**config.mk**
```make
export PLATFORM = ihp-sg13g2
export DESIGN_NAME = alu_acc_seq_flat
export DESIGN_NICKNAME = d
export VERILOG_FILES = /design/src/rtl/alu_acc_seq_if.sv /design/src/rtl/alu_acc_seq.sv /design/src/flat_wrapper.sv
export SDC_FILE = /design/constraint.sdc
export NUM_CORES = 1
export LEC_CHECK = 0
export ABC_AREA = 1
export BUFFER_PORTS_ARGS = -buffer_cell sg13g2_buf_2
export CAP_MARGIN = 20
export CORE_ASPECT_RATIO = 1.1
export CORE_MARGIN = 20
export CORE_UTILIZATION = 55
export CTS_CLUSTER_SIZE = 5
export DETAILED_ROUTE_END_ITERATION = 16
export PLACE_DENSITY_LB_ADDON = 0.25
export SYNTH_ARGS = -nofsm -noshare
export SYNTH_HDL_FRONTEND = slang
export SYNTH_SLANG_ARGS = --single-unit
```
**constraint.sdc**
```tcl
create_clock -name clk -period 1.8 [get_ports clk]
set_input_delay 0.09 -clock clk [delete_from_list [all_inputs] [get_ports clk]]
set_output_delay 0.09 -clock clk [all_outputs]
set_load 0.01 [all_outputs]
```
**src/rtl/alu_acc_seq_if.sv**
```systemverilog
// Command/result bundle for alu_acc_seq.
// master drives commands, slave is the ALU.
interface alu_acc_seq_if #(
  parameter int WIDTH = 8
);
  logic             on;
  logic             start;
  logic [2:0]       in_sel;
  logic [6:0]       op_sel;
  logic [WIDTH-1:0] num1;
  logic [WIDTH-1:0] num2;
  logic [WIDTH-1:0] out;
  logic             busy;
  logic             done;
  logic             err;
  logic [1:0]       state;

  modport master (
    output on, start, in_sel, op_sel,
    output num1, num2,
    input  out, busy, done, err, state
  );

  modport slave (
    input  on, start, in_sel, op_sel,
    input  num1, num2,
    output out, busy, done, err, state
  );
endinterface

```
**src/rtl/alu_acc_seq.sv**
```systemverilog
// Sequential accumulator ALU with serial multiplier and sticky error.
// Define ALU_SAT_EN to saturate instead of wrap on overflow.
module alu_acc_seq #(
  parameter int WIDTH = 8
) (
  input logic         clk,
  input logic         rst,
  alu_acc_seq_if.slave bus
);
  localparam int CW = $clog2(WIDTH);

  typedef enum logic [1:0] {
    OFF   = 2'b00,
    READY = 2'b01,
    RUN   = 2'b10,
    ERR   = 2'b11
  } state_t;

  state_t             state_q, state_n;
  logic [WIDTH-1:0]   out_q, out_n;
  logic [WIDTH-1:0]   a_q, a_n;
  logic [WIDTH-1:0]   b_q, b_n;
  logic [6:0]         op_q, op_n;
  logic               err_q, err_n;
  logic               done_q, done_n;
  logic [CW-1:0]      cnt_q, cnt_n;
  logic [2*WIDTH-1:0] prod_q, prod_n;
  logic [2*WIDTH-1:0] mcand_q, mcand_n;
  logic [2*WIDTH-1:0] psum;
  logic [WIDTH:0]     sum, diff;
  logic [WIDTH-1:0]   res, a_sel;
  logic               ovf, op_hot, cmd_ok;

  assign op_hot = (bus.op_sel != 7'd0) &&
    ((bus.op_sel & (bus.op_sel - 7'd1)) == 7'd0);
  assign cmd_ok = (|bus.in_sel[1:0]) && op_hot;
  assign a_sel  = bus.in_sel[1] ? bus.num1 : out_q;

  // b_q doubles as the multiplier shift register during MUL
  always_comb begin
    sum  = {1'b0, a_q} + {1'b0, b_q};
    diff = {1'b0, a_q} - {1'b0, b_q};
    psum = prod_q + (b_q[0] ? mcand_q : '0);
    res  = '0;
    ovf  = 1'b0;
    unique case (1'b1)
      op_q[6]: begin
        res = psum[WIDTH-1:0];
        ovf = |psum[2*WIDTH-1:WIDTH];
      end
      op_q[5]: begin
        res = diff[WIDTH-1:0];
        ovf = diff[WIDTH];
      end
      op_q[4]: begin
        res = sum[WIDTH-1:0];
        ovf = sum[WIDTH];
      end
      op_q[3]: res = ~a_q;
      op_q[2]: res = a_q ^ b_q;
      op_q[1]: res = a_q | b_q;
      op_q[0]: res = a_q & b_q;
      default: res = '0;
    endcase
`ifdef ALU_SAT_EN
    if (ovf) res = op_q[5] ? '0 : '1;
`else
    res = res;
`endif
  end

  always_comb begin
    state_n = state_q;
    out_n   = out_q;
    a_n     = a_q;
    b_n     = b_q;
    op_n    = op_q;
    err_n   = err_q;
    done_n  = 1'b0;
    cnt_n   = cnt_q;
    prod_n  = prod_q;
    mcand_n = mcand_q;
    unique case (state_q)
      OFF: begin
        if (bus.on) state_n = READY;
      end
      READY: begin
        if (!bus.on) begin
          state_n = OFF;
          out_n   = '0;
          err_n   = 1'b0;
        end else if (bus.start) begin
          if (bus.in_sel[2]) begin
            out_n  = '0;
            err_n  = 1'b0;
            done_n = 1'b1;
          end else if (cmd_ok) begin
            a_n     = a_sel;
            b_n     = bus.num2;
            op_n    = bus.op_sel;
            err_n   = 1'b0;
            cnt_n   = '0;
            prod_n  = '0;
            mcand_n = {{WIDTH{1'b0}}, a_sel};
            state_n = RUN;
          end else begin
            err_n   = 1'b1;
            state_n = ERR;
          end
        end
      end
      RUN: begin
        if (!bus.on) begin
          state_n = OFF;
          out_n   = '0;
          err_n   = 1'b0;
        end else if (op_q[6] &&
                     cnt_q != CW'(WIDTH-1)) begin
          prod_n  = psum;
          mcand_n = mcand_q << 1;
          b_n     = b_q >> 1;
          cnt_n   = cnt_q + CW'(1);
        end else begin
          out_n   = res;
          done_n  = 1'b1;
          err_n   = ovf;
          state_n = ovf ? ERR : READY;
        end
      end
      ERR: begin
        if (!bus.on) begin
          state_n = OFF;
          out_n   = '0;
          err_n   = 1'b0;
        end else begin
          state_n = READY;
        end
      end
      default: state_n = OFF;
    endcase
  end

  always_ff @(posedge clk or negedge rst) begin
    if (!rst) begin
      state_q <= OFF;
      out_q   <= '0;
      a_q     <= '0;
      b_q     <= '0;
      op_q    <= '0;
      err_q   <= 1'b0;
      done_q  <= 1'b0;
      cnt_q   <= '0;
      prod_q  <= '0;
      mcand_q <= '0;
    end else begin
      state_q <= state_n;
      out_q   <= out_n;
      a_q     <= a_n;
      b_q     <= b_n;
      op_q    <= op_n;
      err_q   <= err_n;
      done_q  <= done_n;
      cnt_q   <= cnt_n;
      prod_q  <= prod_n;
      mcand_q <= mcand_n;
    end
  end

  assign bus.out   = out_q;
  assign bus.busy  = (state_q == RUN);
  assign bus.done  = done_q;
  assign bus.err   = err_q;
  assign bus.state = state_q;
endmodule

```
**src/flat_wrapper.sv**
```systemverilog
// flat-port wrapper written by rule: the top's interface ports become plain ports
module alu_acc_seq_flat 
#(
  parameter int WIDTH = 8
)
  (clk, rst, bus_on, bus_start, bus_in_sel, bus_op_sel, bus_num1, bus_num2, bus_out, bus_busy, bus_done, bus_err, bus_state);
  alu_acc_seq_if #(.WIDTH(WIDTH)) bus_i ();
  input logic clk;
  input logic rst;
  input wire logic [$bits(bus_i.on)-1:0] bus_on;
  input wire logic [$bits(bus_i.start)-1:0] bus_start;
  input wire logic [$bits(bus_i.in_sel)-1:0] bus_in_sel;
  input wire logic [$bits(bus_i.op_sel)-1:0] bus_op_sel;
  input wire logic [$bits(bus_i.num1)-1:0] bus_num1;
  input wire logic [$bits(bus_i.num2)-1:0] bus_num2;
  output wire logic [$bits(bus_i.out)-1:0] bus_out;
  output wire logic [$bits(bus_i.busy)-1:0] bus_busy;
  output wire logic [$bits(bus_i.done)-1:0] bus_done;
  output wire logic [$bits(bus_i.err)-1:0] bus_err;
  output wire logic [$bits(bus_i.state)-1:0] bus_state;
  assign bus_i.on = bus_on;
  assign bus_i.start = bus_start;
  assign bus_i.in_sel = bus_in_sel;
  assign bus_i.op_sel = bus_op_sel;
  assign bus_i.num1 = bus_num1;
  assign bus_i.num2 = bus_num2;
  assign bus_out = bus_i.out;
  assign bus_busy = bus_i.busy;
  assign bus_done = bus_i.done;
  assign bus_err = bus_i.err;
  assign bus_state = bus_i.state;
  alu_acc_seq #(.WIDTH(WIDTH)) u_core (.clk(clk), .rst(rst), .bus(bus_i));
endmodule
```
==> results of run 1 <==
## through the flow
stage | hold slack [ns] | setup TNS (ns) | std cells | util (%) | power [W]
final | 0.01681 | -0.3801 | 852 | 71.38 | 0.006963
after global routing | 0.01321 | -1.535 | 852 | 71.38 | 0.007385
after CTS | 0.001247 | -0.3526 | 844 | 70.26 | 0.006809
after detailed placement | 0.2679 | -0.4350 | 790 | 64.42 | 0.005552
after global placement | 0.2674 | -0.09753 | 790 | 64.42 | 0.005438
after floorplan | 0.1870 | -0.1444 | 642 | - | 0.004634
## state kept, by name, summed over array words and instances, names as in the netlist
signal	cells
u_core.mcand_q	16
u_core.bus.out	8
u_core.a_q	8
u_core.bus.done	1
u_core.op_q	7
u_core.b_q	8
u_core.bus.err	1
u_core.cnt_q	3
u_core.bus.state	2
u_core.prod_q	16
## report_power, final
part	switching [W]	internal [W]
sequential	0.000235	0.00279
clock	0.000452	0.000686
combinational	0.00168	0.00112
## per-layer routing
| layer | up-vias | wire length [um] | global-route usage [%] |
|---|---|---|---|
| Metal3 | 261 | 7196 | 13.11 |
| Metal2 | 2299 | 10270 | 27.10 |
| Metal1 | 2568 | - | - |
| Metal4 | 2 | 1525 | 0.2741 |
| Metal5 | - | 6 | 0 |
## worst reg2reg max path: stages (launching register included)
cell and delay (ns):
dfrbpq_2 0.21, buf_1 0.08, buf_2 0.10, nand3_1 0.06, nor2b_1 0.14, nand2_2 0.08, nand2_2 0.04, nand2_2 0.05
nand3_1 0.05, nand3_1 0.12, nand2_2 0.07, nand2_2 0.05, nand2_2 0.04, nand2_2 0.05, nand2_2 0.05, xor2_1 0.15
nand2_2 0.07, nor2_2 0.05, nand2_2 0.05, nor2_2 0.06, nand2_2 0.06, nand2_2 0.04, nand2_2 0.05, nand2_2 0.04
nand2_2 0.05, nand2_2 0.03, nand2_2 0.04
## path summary, 6_finish.rpt
check	end	from	slack [ns]
setup / recovery	u_core.bus.err$_DFFE_PN0P_	u_core.b_q[0]$_DFFE_PN0P_	-0.19
hold / removal	u_core.b_q[1]$_DFFE_PN0P_	bus_num2[1]	0.02
setup reg to reg	u_core.bus.err$_DFFE_PN0P_	u_core.b_q[0]$_DFFE_PN0P_	-0.19
hold reg to reg	u_core.prod_q[11]$_DFFE_PN0P_	u_core.prod_q[11]$_DFFE_PN0P_	0.29
max in group asynchronous	u_core.prod_q[6]$_DFFE_PN0P_	rst	0.92
min in group asynchronous	u_core.prod_q[14]$_DFFE_PN0P_	rst	0.34
## Yosys cell counts
cell type	number
nand2_1	113
o21ai_1	95
inv_1	88
dfrbpq_1	70
nor2_1	57
a21oi_1	53
nand3_1	31
nand2_2	28
buf_1	16
nand2b_1	14
nor3_1	14
xnor2_1	11
nor2b_1	10
xor2_1	9
nor4_1	6
a221oi_1	4
a22oi_1	4
nand3b_1	4
nor2_2	4
nand4_1	3
buf_8	2
mux2_1	2
and2_1	1
buf_16	1
buf_4	1
inv_2	1
## logic make-up after synthesis
group                  Yosys count  synth area share [%]
AO/OA/AOI/OAI                  156                 17.45
AND/OR/NAND/NOR                285                 28.59
multiplexers                     2                0.4385
XOR/XNOR                        20                 3.508
flip-flops                      70                 41.44
buffers and inverters          109                 8.573
## timing repair
action / in CTS / in global routing
gates resized for setup: 11 / 26
cloned: 0 / 0
pin swaps: 8 / 13
hold endpoints to repair: 19 / 0
setup buffers: 9 / 10
setup endpoints to repair: 6 / 21
hold buffers: 18 / 0
## final cells by class
type	instances	area share, %
multi-input combinational	463	41.13
sequential	70	33.04
timing repair buffer	203	16.84
inverter	89	4.700
clock buffer	17	3.774
clock inverter	10	0.5241
==> key figures, run 1 <==
Min path
  • Hold Path Stages: 3
  • Worst hold-check path type: input pin to flip-flop

Logic synthesis
  • Seq/Total Area, Yosys: 41.44%
  • Post-Synthesis Cells: 642
  • Post-synthesis register bit count: 70
  • Syn avg cell area: around 13 um2
  • Synthesized area: between 8000 and 9000 um2
  • Synth cell types: 26
  • Top cells by area, synth: dfrbpq_1 (41%), o21ai_1 (10%), nand2_1 (9.9%)
  • Post-synth top area share: 41.44%
  • Syn nets: ~670
  • Number of synthesis warnings: 1
  • Leading area contributor after synthesis: dfrbpq_1

Timing
  • Setup ws final: -0.1925 ns
  • Transition time of the tightest slew-check pin: between 0.2 and 0.25 ns
  • Max-slew headroom: between 90% and 100%
  • Clk_skew: between 0.002 and 0.003 ns
  • Final number of hold-violating endpoints: 0
  • Final slew viol count: 0
  • Final worst-path cycle share: 110.7%
  • Max-fanout violation count: 1
  • RSZ-0062 raised after global routing: true
  • Period minus WS final: 1.992 ns
  • Peak Freq: 501.9 MHz
  • Final setup vio count: 5

Placed design
  • Placed Area: ~9400 um2
  • Buffers on Ports: between 40 and 50
  • Worst slack at placement: -0.2033 ns
  • Detailed Place HPWL: approximately 14000 um
  • Routability Congestion: around 0.54

Power and ir drop
  • Power per cell area: ~670 nW/um2
  • Leakage power total: 332.3 nW
  • VDD IR max: approximately 12 mV

CTS
  • Max clock buf depth: 2
  • Worst skew pair latency: 0.33 ns
  • H-tree depth: 4
  • Clk root buf: buf_4
  • CTS Buf Count: 17
  • Clk slew on worst S/H paths: 0.03 ns
  • CTS tree: done
  • Clock sink count: 70

Global routing
  • Vias in the first global route: between 4000 and 5000
  • First-pass GRT wire length: approximately 30000 um
  • Initial antenna violation count: 0
  • Total congestion overflow: 0
  • Tot GR Track Use: roughly a tenth
  • Largest net degree at the start of global routing: 17

Routing
  • Drt drc: 0
  • Detailed-route wire length: 19000 um
  • Drt pass-1 iters: 4
  • 1st-iter DRT viols: 364
  • DR WL/cell: 22.30 um
  • Via count: 5130
  • Via density: between 6 and 7
  • Antenna-violating nets left: 0

Critical path
  • Top cell by count, worst path: nand2_2
  • Critical Path Start Type: flip-flop
  • Crit path DAT: 2.21 ns
  • Slowest-stage cell, CP: dfrbpq_2
  • Crit path depth: 26
  • R2R cell count: 26
  • Largest stage delay, worst path: between 0.2 and 0.25 ns
  • Worst Path Max Fanout: 7
  • CP delay by family, top: simple AND/OR/NAND/NOR gates
  • CP required: just over 2 ns
  • Worst setup EP type: flip-flop
  • Crit path kind: flip-flop to flip-flop
  • Critical path buffer and inverter count: 2

Die
  • Chip Height: between 150 and 200 um
  • Tap cell count: 0
  • Chip Width: roughly 160 um
  • Ports: 43
  • Row count: 33
  • DIE AREA: between 20000 and 30000 um2
  • Initial Utilization: 56.88%
  • CORE AREA: roughly 15000 um2

Finish
  • Multi-input logic area: between 4000 and 5000 um2
  • Post-Layout Inst Area: just over 10000 um2
  • Synthesis-to-layout area growth: 25.50%
  • Most frequent cells in the layout: buf_1 (131), nand2_1 (107), inv_1 (97)
  • FF+latch area: approximately 3400 um2
  • Final #Nets: 874
  • Fraction of layout cells with a size suffix above 1: approximately 16%
  • Commonest non-fill, non-tap cell in the layout: buf_1
  • Ant. Diodes: 0
  • Fill count: 667

Run
  • Maxcap violations: 0

Outcome
  • Run status: complete, but fails checks
  • Failing checks: fanout limit, setup timing
Note: power is estimated with default switching activity, not from simulation.
==> inputs of run 2 (changes only) <==
--- a/config.mk
+++ b/config.mk
@@ -11,6 +11,7 @@
 export CORE_ASPECT_RATIO = 1.1
 export CORE_MARGIN = 20
 export CORE_UTILIZATION = 55
+export CTS_BUF_LIST = sg13g2_buf_4
 export CTS_CLUSTER_SIZE = 5
 export DETAILED_ROUTE_END_ITERATION = 16
 export PLACE_DENSITY_LB_ADDON = 0.25
==> key figures, run 2 (synthesized netlist as in run 1, its figures left out) <==
Outcome
  • Run status: complete, but fails checks
  • Failing checks: fanout limit, setup timing

Timing
  • Clk_skew: just over 0.005 ns
  • Final number of hold-violating endpoints: 0
  • Max-fanout violation count: 1
  • Setup TNS: -1.090 ns
  • Peak Freq: 482.8 MHz
  • Final worst-path cycle share: 115.1%
  • RSZ-0062 raised after global routing: true
  • Max-slew headroom: between 90% and 100%
  • Final hold slack: ~0.017 ns
  • Final setup vio count: 8
  • Setup ws final: -0.2710 ns
  • Transition time of the tightest slew-check pin: roughly 0.24 ns
  • Final slew viol count: 0
  • Period minus WS final: approximately 2.1 ns

Finish
  • Ant. Diodes: 0
  • Multi-input logic area: between 4000 and 5000 um2
  • Final Util: 70.59%
  • FF+latch area: approximately 3400 um2
  • Final #Nets: between 800 and 900
  • Fraction of layout cells with a size suffix above 1: between 10% and 20%
  • Synthesis-to-layout area growth: 24.12%
  • Leading registers by flop count: u_core.mcand_q x16, u_core.prod_q x16
  • Fill count: 682
  • Commonest non-fill, non-tap cell in the layout: buf_1
  • Post-Layout Inst Area: 10270 um2
  • Most frequent cells in the layout: buf_1 (148), nand2_1 (105), inv_1 (97)

Routing
  • Drt pass-1 iters: 4
  • Via density: a little over 6
  • Drt drc: 0
  • DR WL/cell: between 20 and 25 um
  • 1st-iter DRT viols: a little under 400
  • Via count: approximately 5300
  • Detailed-route wire length: between 15000 and 20000 um
  • Antenna-violating nets left: 0

Critical path
  • Critical Path Start Type: flip-flop
  • Slowest-stage cell, CP: dfrbpq_2
  • Worst Path Max Fanout: 7
  • Crit path kind: flip-flop to flip-flop
  • Crit path DAT: between 2 and 2.5 ns
  • Top cell by count, worst path: nand2_2
  • Largest stage delay, worst path: 0.22 ns
  • CP required: roughly 2.0 ns
  • Worst setup EP type: flip-flop

CTS
  • Clk root buf: buf_4
  • CTS Buf Count: 17
  • Max clock buf depth: 2
  • Clk slew on worst S/H paths: 0.04 ns
  • H-tree depth: 4
  • Worst skew pair latency: between 0.2 and 0.3 ns
  • Clock sink count: 70
  • CTS tree: done

Placed design
  • Detailed Place HPWL: 14400 um
  • Placed Area: roughly 9400 um2
  • Buffers on Ports: between 40 and 50
  • Routability Congestion: roughly 0.54

Run
  • Maxcap violations: 0

Power and ir drop
  • Total power draw: about 0.0066 W
  • Power per cell area: between 600 and 700 nW/um2
  • Leakage power total: 332.1 nW
  • VDD IR max: about 15 mV

Global routing
  • First-pass GRT wire length: slightly above 30000 um
  • Initial antenna violation count: 0
  • Vias in the first global route: 4907
  • Largest net degree at the start of global routing: 17
  • Tot GR Track Use: approximately a tenth
  • Total congestion overflow: 0

Die
  • Chip Width: around 160 um
  • Ports: 43
  • Tap cell count: 0
  • DIE AREA: about 26000 um2
  • Row count: 33
  • Initial Utilization: around 57%
  • CORE AREA: roughly 15000 um2
  • Chip Height: 168.7 um

Min path
  • Worst hold-check path type: input pin to flip-flop
[run 2: worst max-delay path: cells and delay by family, from the launching register on]
family,cells,cell delay (ns)
buffers and inverters,1,0.10
DFF,1,0.22
and+or+nand+nor,27,1.62
[run 2: final cells by class]
class,instances,area share (%)
repair buffers,213,17.12
clock inverters,10,0.5299
inverters,89,4.752
multi-input cells,463,41.79
clock buffers,17,2.402
flip-flops and latches,70,33.40
[run 2: worst paths after layout]
path	startpoint	end	slack [ns]	depth (start not counted)
worst max-delay path	u_core.b_q[0]$_DFFE_PN0P_	u_core.bus.err$_DFFE_PN0P_	-0.27	28
worst min-delay path	bus_in_sel[2]	u_core.bus.done$_DFF_PN0_	0.02	3
worst max register to register	u_core.b_q[0]$_DFFE_PN0P_	u_core.bus.err$_DFFE_PN0P_	-0.27	28
worst min register to register	u_core.prod_q[11]$_DFFE_PN0P_	u_core.prod_q[11]$_DFFE_PN0P_	0.29	2
max in group asynchronous	rst	u_core.b_q[4]$_DFFE_PN0P_	1.24	3
min in group asynchronous	rst	u_core.prod_q[14]$_DFFE_PN0P_	0.03	1
[run 2: routing by layer]
layer / GRT usage, % / vias to the layer above / wire (um)
Metal2: 27.36 / 2335 / 10000
Metal3: 13.30 / 345 / 7303
Metal5: 0 / - / 18
Metal1: - / 2585 / -
Metal4: 0.9080 / 4 / 2170
[run 2: what timing repair did]
action,CTS,global route
gates resized for setup,11,34
setup buffers,40,14
endpoints found under the setup margin,6,51
endpoints found under the hold margin,8,1
pin swaps,13,23
hold buffers,8,1
[run 2: through the flow]
step                      instances  setup slack [ns]
after floorplan                 642           -0.1004
after global placement          790          -0.07091
after detailed placement        790           -0.2033
after CTS                       865           -0.1442
after global routing            862           -0.4589
final                           862           -0.2710
[run 2: where the power goes]
part	total (W)	switching [W]	internal, W
clock	0.000752	0.000391	0.000360
sequential	0.00302	0.000241	0.00278
combinational	0.00283	0.00170	0.00113
total	0.00661	0.00233	0.00428
==> inputs of run 3 (changes only) <==
--- a/config.mk
+++ b/config.mk
@@ -8,9 +8,11 @@
 export ABC_AREA = 1
 export BUFFER_PORTS_ARGS = -buffer_cell sg13g2_buf_2
 export CAP_MARGIN = 20
+export CELL_PAD_IN_SITES_DETAIL_PLACEMENT = 1
+export CELL_PAD_IN_SITES_GLOBAL_PLACEMENT = 1
 export CORE_ASPECT_RATIO = 1.1
 export CORE_MARGIN = 20
-export CORE_UTILIZATION = 55
+export CORE_UTILIZATION = 43
 export CTS_BUF_LIST = sg13g2_buf_4
 export CTS_CLUSTER_SIZE = 5
 export DETAILED_ROUTE_END_ITERATION = 16
==> key figures, run 3 (synthesized netlist as in run 1, its figures left out) <==
Power and ir drop
  • VDD IR max: around 8 mV
  • Power per cell area: about 670 nW/um2
  • Leakage power total: approximately 430 nW

Routing
  • Via density: 6.100
  • Drt pass-1 iters: 4
  • Detailed-route wire length: between 20000 and 25000 um
  • DR WL/cell: roughly 27 um
  • DR WL Metal4: 1705 um
  • Metal2 WL: between 10000 and 15000 um
  • Antenna-violating nets left: 0
  • Via count: roughly 5500
  • Metal3 Routed Length: about 9000 um
  • Drt drc: 0
  • 1st-iter DRT viols: 402

Timing
  • Final worst-path cycle share: 118.9%
  • Period minus WS final: around 2.1 ns
  • Max-slew headroom: around 89%
  • Transition time of the tightest slew-check pin: about 0.28 ns
  • Final slew viol count: 0
  • Max-fanout violation count: 1
  • Final number of hold-violating endpoints: 0
  • RSZ-0062 raised after global routing: true
  • Final setup vio count: 10
  • Setup ws final: -0.3393 ns
  • Peak Freq: 467.4 MHz
  • Clk_skew: about 0.008 ns
  • Setup TNS: -2.067 ns

Die
  • Ports: between 40 and 50
  • Chip Width: around 170 um
  • CORE AREA: 18460 um2
  • Initial Utilization: 44.83%
  • Tap cell count: 0
  • Chip Height: 185.5 um
  • Row count: 37
  • DIE AREA: between 30000 and 40000 um2

Global routing
  • Total congestion overflow: 0
  • Vias in the first global route: 5552
  • Initial antenna violation count: 0
  • Largest net degree at the start of global routing: 17
  • Tot GR Track Use: a little over a tenth
  • First-pass GRT wire length: between 30000 and 40000 um

CTS
  • Max clock buf depth: 2
  • CTS Buf Count: 17
  • Clk root buf: buf_4
  • Clock sink count: 70
  • CTS tree: done
  • H-tree depth: 4
  • Worst skew pair latency: about 0.30 ns
  • Clk slew on worst S/H paths: ~0.05 ns

Finish
  • Post-Layout Inst Area: between 10000 and 15000 um2
  • Ant. Diodes: 0
  • Commonest non-fill, non-tap cell in the layout: buf_1
  • Synthesis-to-layout area growth: 28.57%
  • Fraction of layout cells with a size suffix above 1: 16.63%
  • Most frequent cells in the layout: buf_1 (176), nand2_1 (109), inv_1 (95), o21ai_1 (95), dfrbpq_1 (67)
  • Leading registers by flop count: u_core.mcand_q x16, u_core.prod_q x16
  • Final #Nets: approximately 920
  • Cell Count, Final, Fillers Out: 902
  • Fill count: 1411

Critical path
  • Largest stage delay, worst path: between 0.2 and 0.25 ns
  • CP delay by family, top: simple AND/OR/NAND/NOR gates
  • Worst setup EP type: flip-flop
  • Worst Path Max Fanout: 6
  • Slowest-stage cell, CP: dfrbpq_2
  • Critical Path Start Type: flip-flop
  • Crit path DAT: around 2.3 ns
  • Top cell by count, worst path: nand2_2
  • Critical path buffer and inverter count: 1
  • CP required: between 1.5 and 2 ns
  • Crit path kind: flip-flop to flip-flop

Placed design
  • Buffers on Ports: 42
  • Placed Area: 9355 um2
  • Detailed Place HPWL: about 17000 um
  • Routability Congestion: 0.4557
  • Placed cell count: roughly 800

Run
  • Maxcap violations: 0

Min path
  • Worst hold-check path type: input pin to flip-flop

Outcome
  • Failing checks: fanout limit, setup timing
  • Run status: complete, but fails checks
-- run 3: cell types whose count changed in the layout (fill, tap and decap cells not counted), moves of 2 or more --
cell           previous run  this run
buf_1                   148       176
buf_2                    54        60
dlygate4sd3_1             9        13
nand2_1                 105       109
nand2_2                  36        32
buf_8                     2         4
dfrbpq_1                 69        67
dfrbpq_2                  1         3
inv_1                    97        95
-- run 3: per-stage QoR --
stage | worst slack [ns] | power (W) | hold WS, ns | util (%)
3_5_place_dp | -0.2903 | 0.005634 | 0.2731 | 50.67
2_1_floorplan | -0.1004 | 0.004634 | 0.1870 | -
5_1_grt | -0.5609 | 0.007597 | -0.001132 | 57.63
4_1_cts | -0.2182 | 0.006822 | 0.002371 | 57.06
6_report | -0.3393 | 0.007152 | 0.02468 | 57.63
3_3_place_gp | -0.09931 | 0.005490 | 0.2677 | 50.67
-- run 3: cell type report --
type                       instances  area, um2  area share (%)
clock buffer                      17      246.8           2.319
clock inverter                    10      54.43          0.5116
inverter                          89      495.3           4.656
multi-input combinational        463       4280           40.23
sequential                        70       3435           32.28
timing repair buffer             253       2128           20.00
-- run 3: worst register-to-register path, stage delays in order, from the launching register on --
cell and delay [ns]:
dfrbpq_2 0.22, buf_8 0.09, nand3_1 0.13, o21ai_1 0.15, nand2_2 0.10, nand2_2 0.05
nand2_2 0.04, nand2_2 0.04, nand2_2 0.05, nand3_1 0.06, nand3_1 0.12, nand2_2 0.06
nand2_2 0.05, nand2_2 0.05, xor2_1 0.15, nand2_2 0.07, nor2_2 0.06, nand2_2 0.05
nor2_2 0.06, nand2_2 0.05, nor2_2 0.06, nand2_2 0.06, nand2_2 0.04, nand2_2 0.05
nand2_2 0.04, nand2_2 0.06, nand2_2 0.04, nand2_2 0.04
-- run 3: where the power goes --
part           switching (W)  internal (W)
Clock               0.000423      0.000361
Combinational        0.00196       0.00137
Sequential          0.000253       0.00278
-- run 3: path summary, 6_finish.rpt --
| path | start | depth (start not counted) | slack [ns] | to |
|---|---|---|---|---|
| max | u_core.b_q[0]$_DFFE_PN0P_ | 27 | -0.34 | u_core.bus.err$_DFFE_PN0P_ |
| min | bus_num2[3] | 3 | 0.02 | u_core.b_q[3]$_DFFE_PN0P_ |
| max in group asynchronous | rst | 3 | 1.17 | u_core.mcand_q[1]$_DFFE_PN0P_ |
| max reg2reg | u_core.b_q[0]$_DFFE_PN0P_ | 27 | -0.34 | u_core.bus.err$_DFFE_PN0P_ |
| min reg2reg | u_core.mcand_q[15]$_DFFE_PN0P_ | 2 | 0.29 | u_core.mcand_q[15]$_DFFE_PN0P_ |
| min in group asynchronous | rst | 1 | 0.05 | u_core.prod_q[1]$_DFFE_PN0P_ |
-- run 3: what timing repair did --
| action | CTS | global route |
|---|---|---|
| hold endpoints to repair | 10 | 2 |
| pin swaps | 16 | 13 |
| setup endpoints to repair | 6 | 55 |
| resized for setup | 29 | 30 |
| setup buffers | 78 | 20 |
| hold buffers | 11 | 2 |
-- run 3: metal layers --
metal	GRT usage [%]	vias to the layer above	share of wire [%]
Metal4	0.7827	0	7.0
Metal1	-	2660	-
Metal5	0	-	0
Metal3	13.94	220	37
Metal2	29.00	2622	56
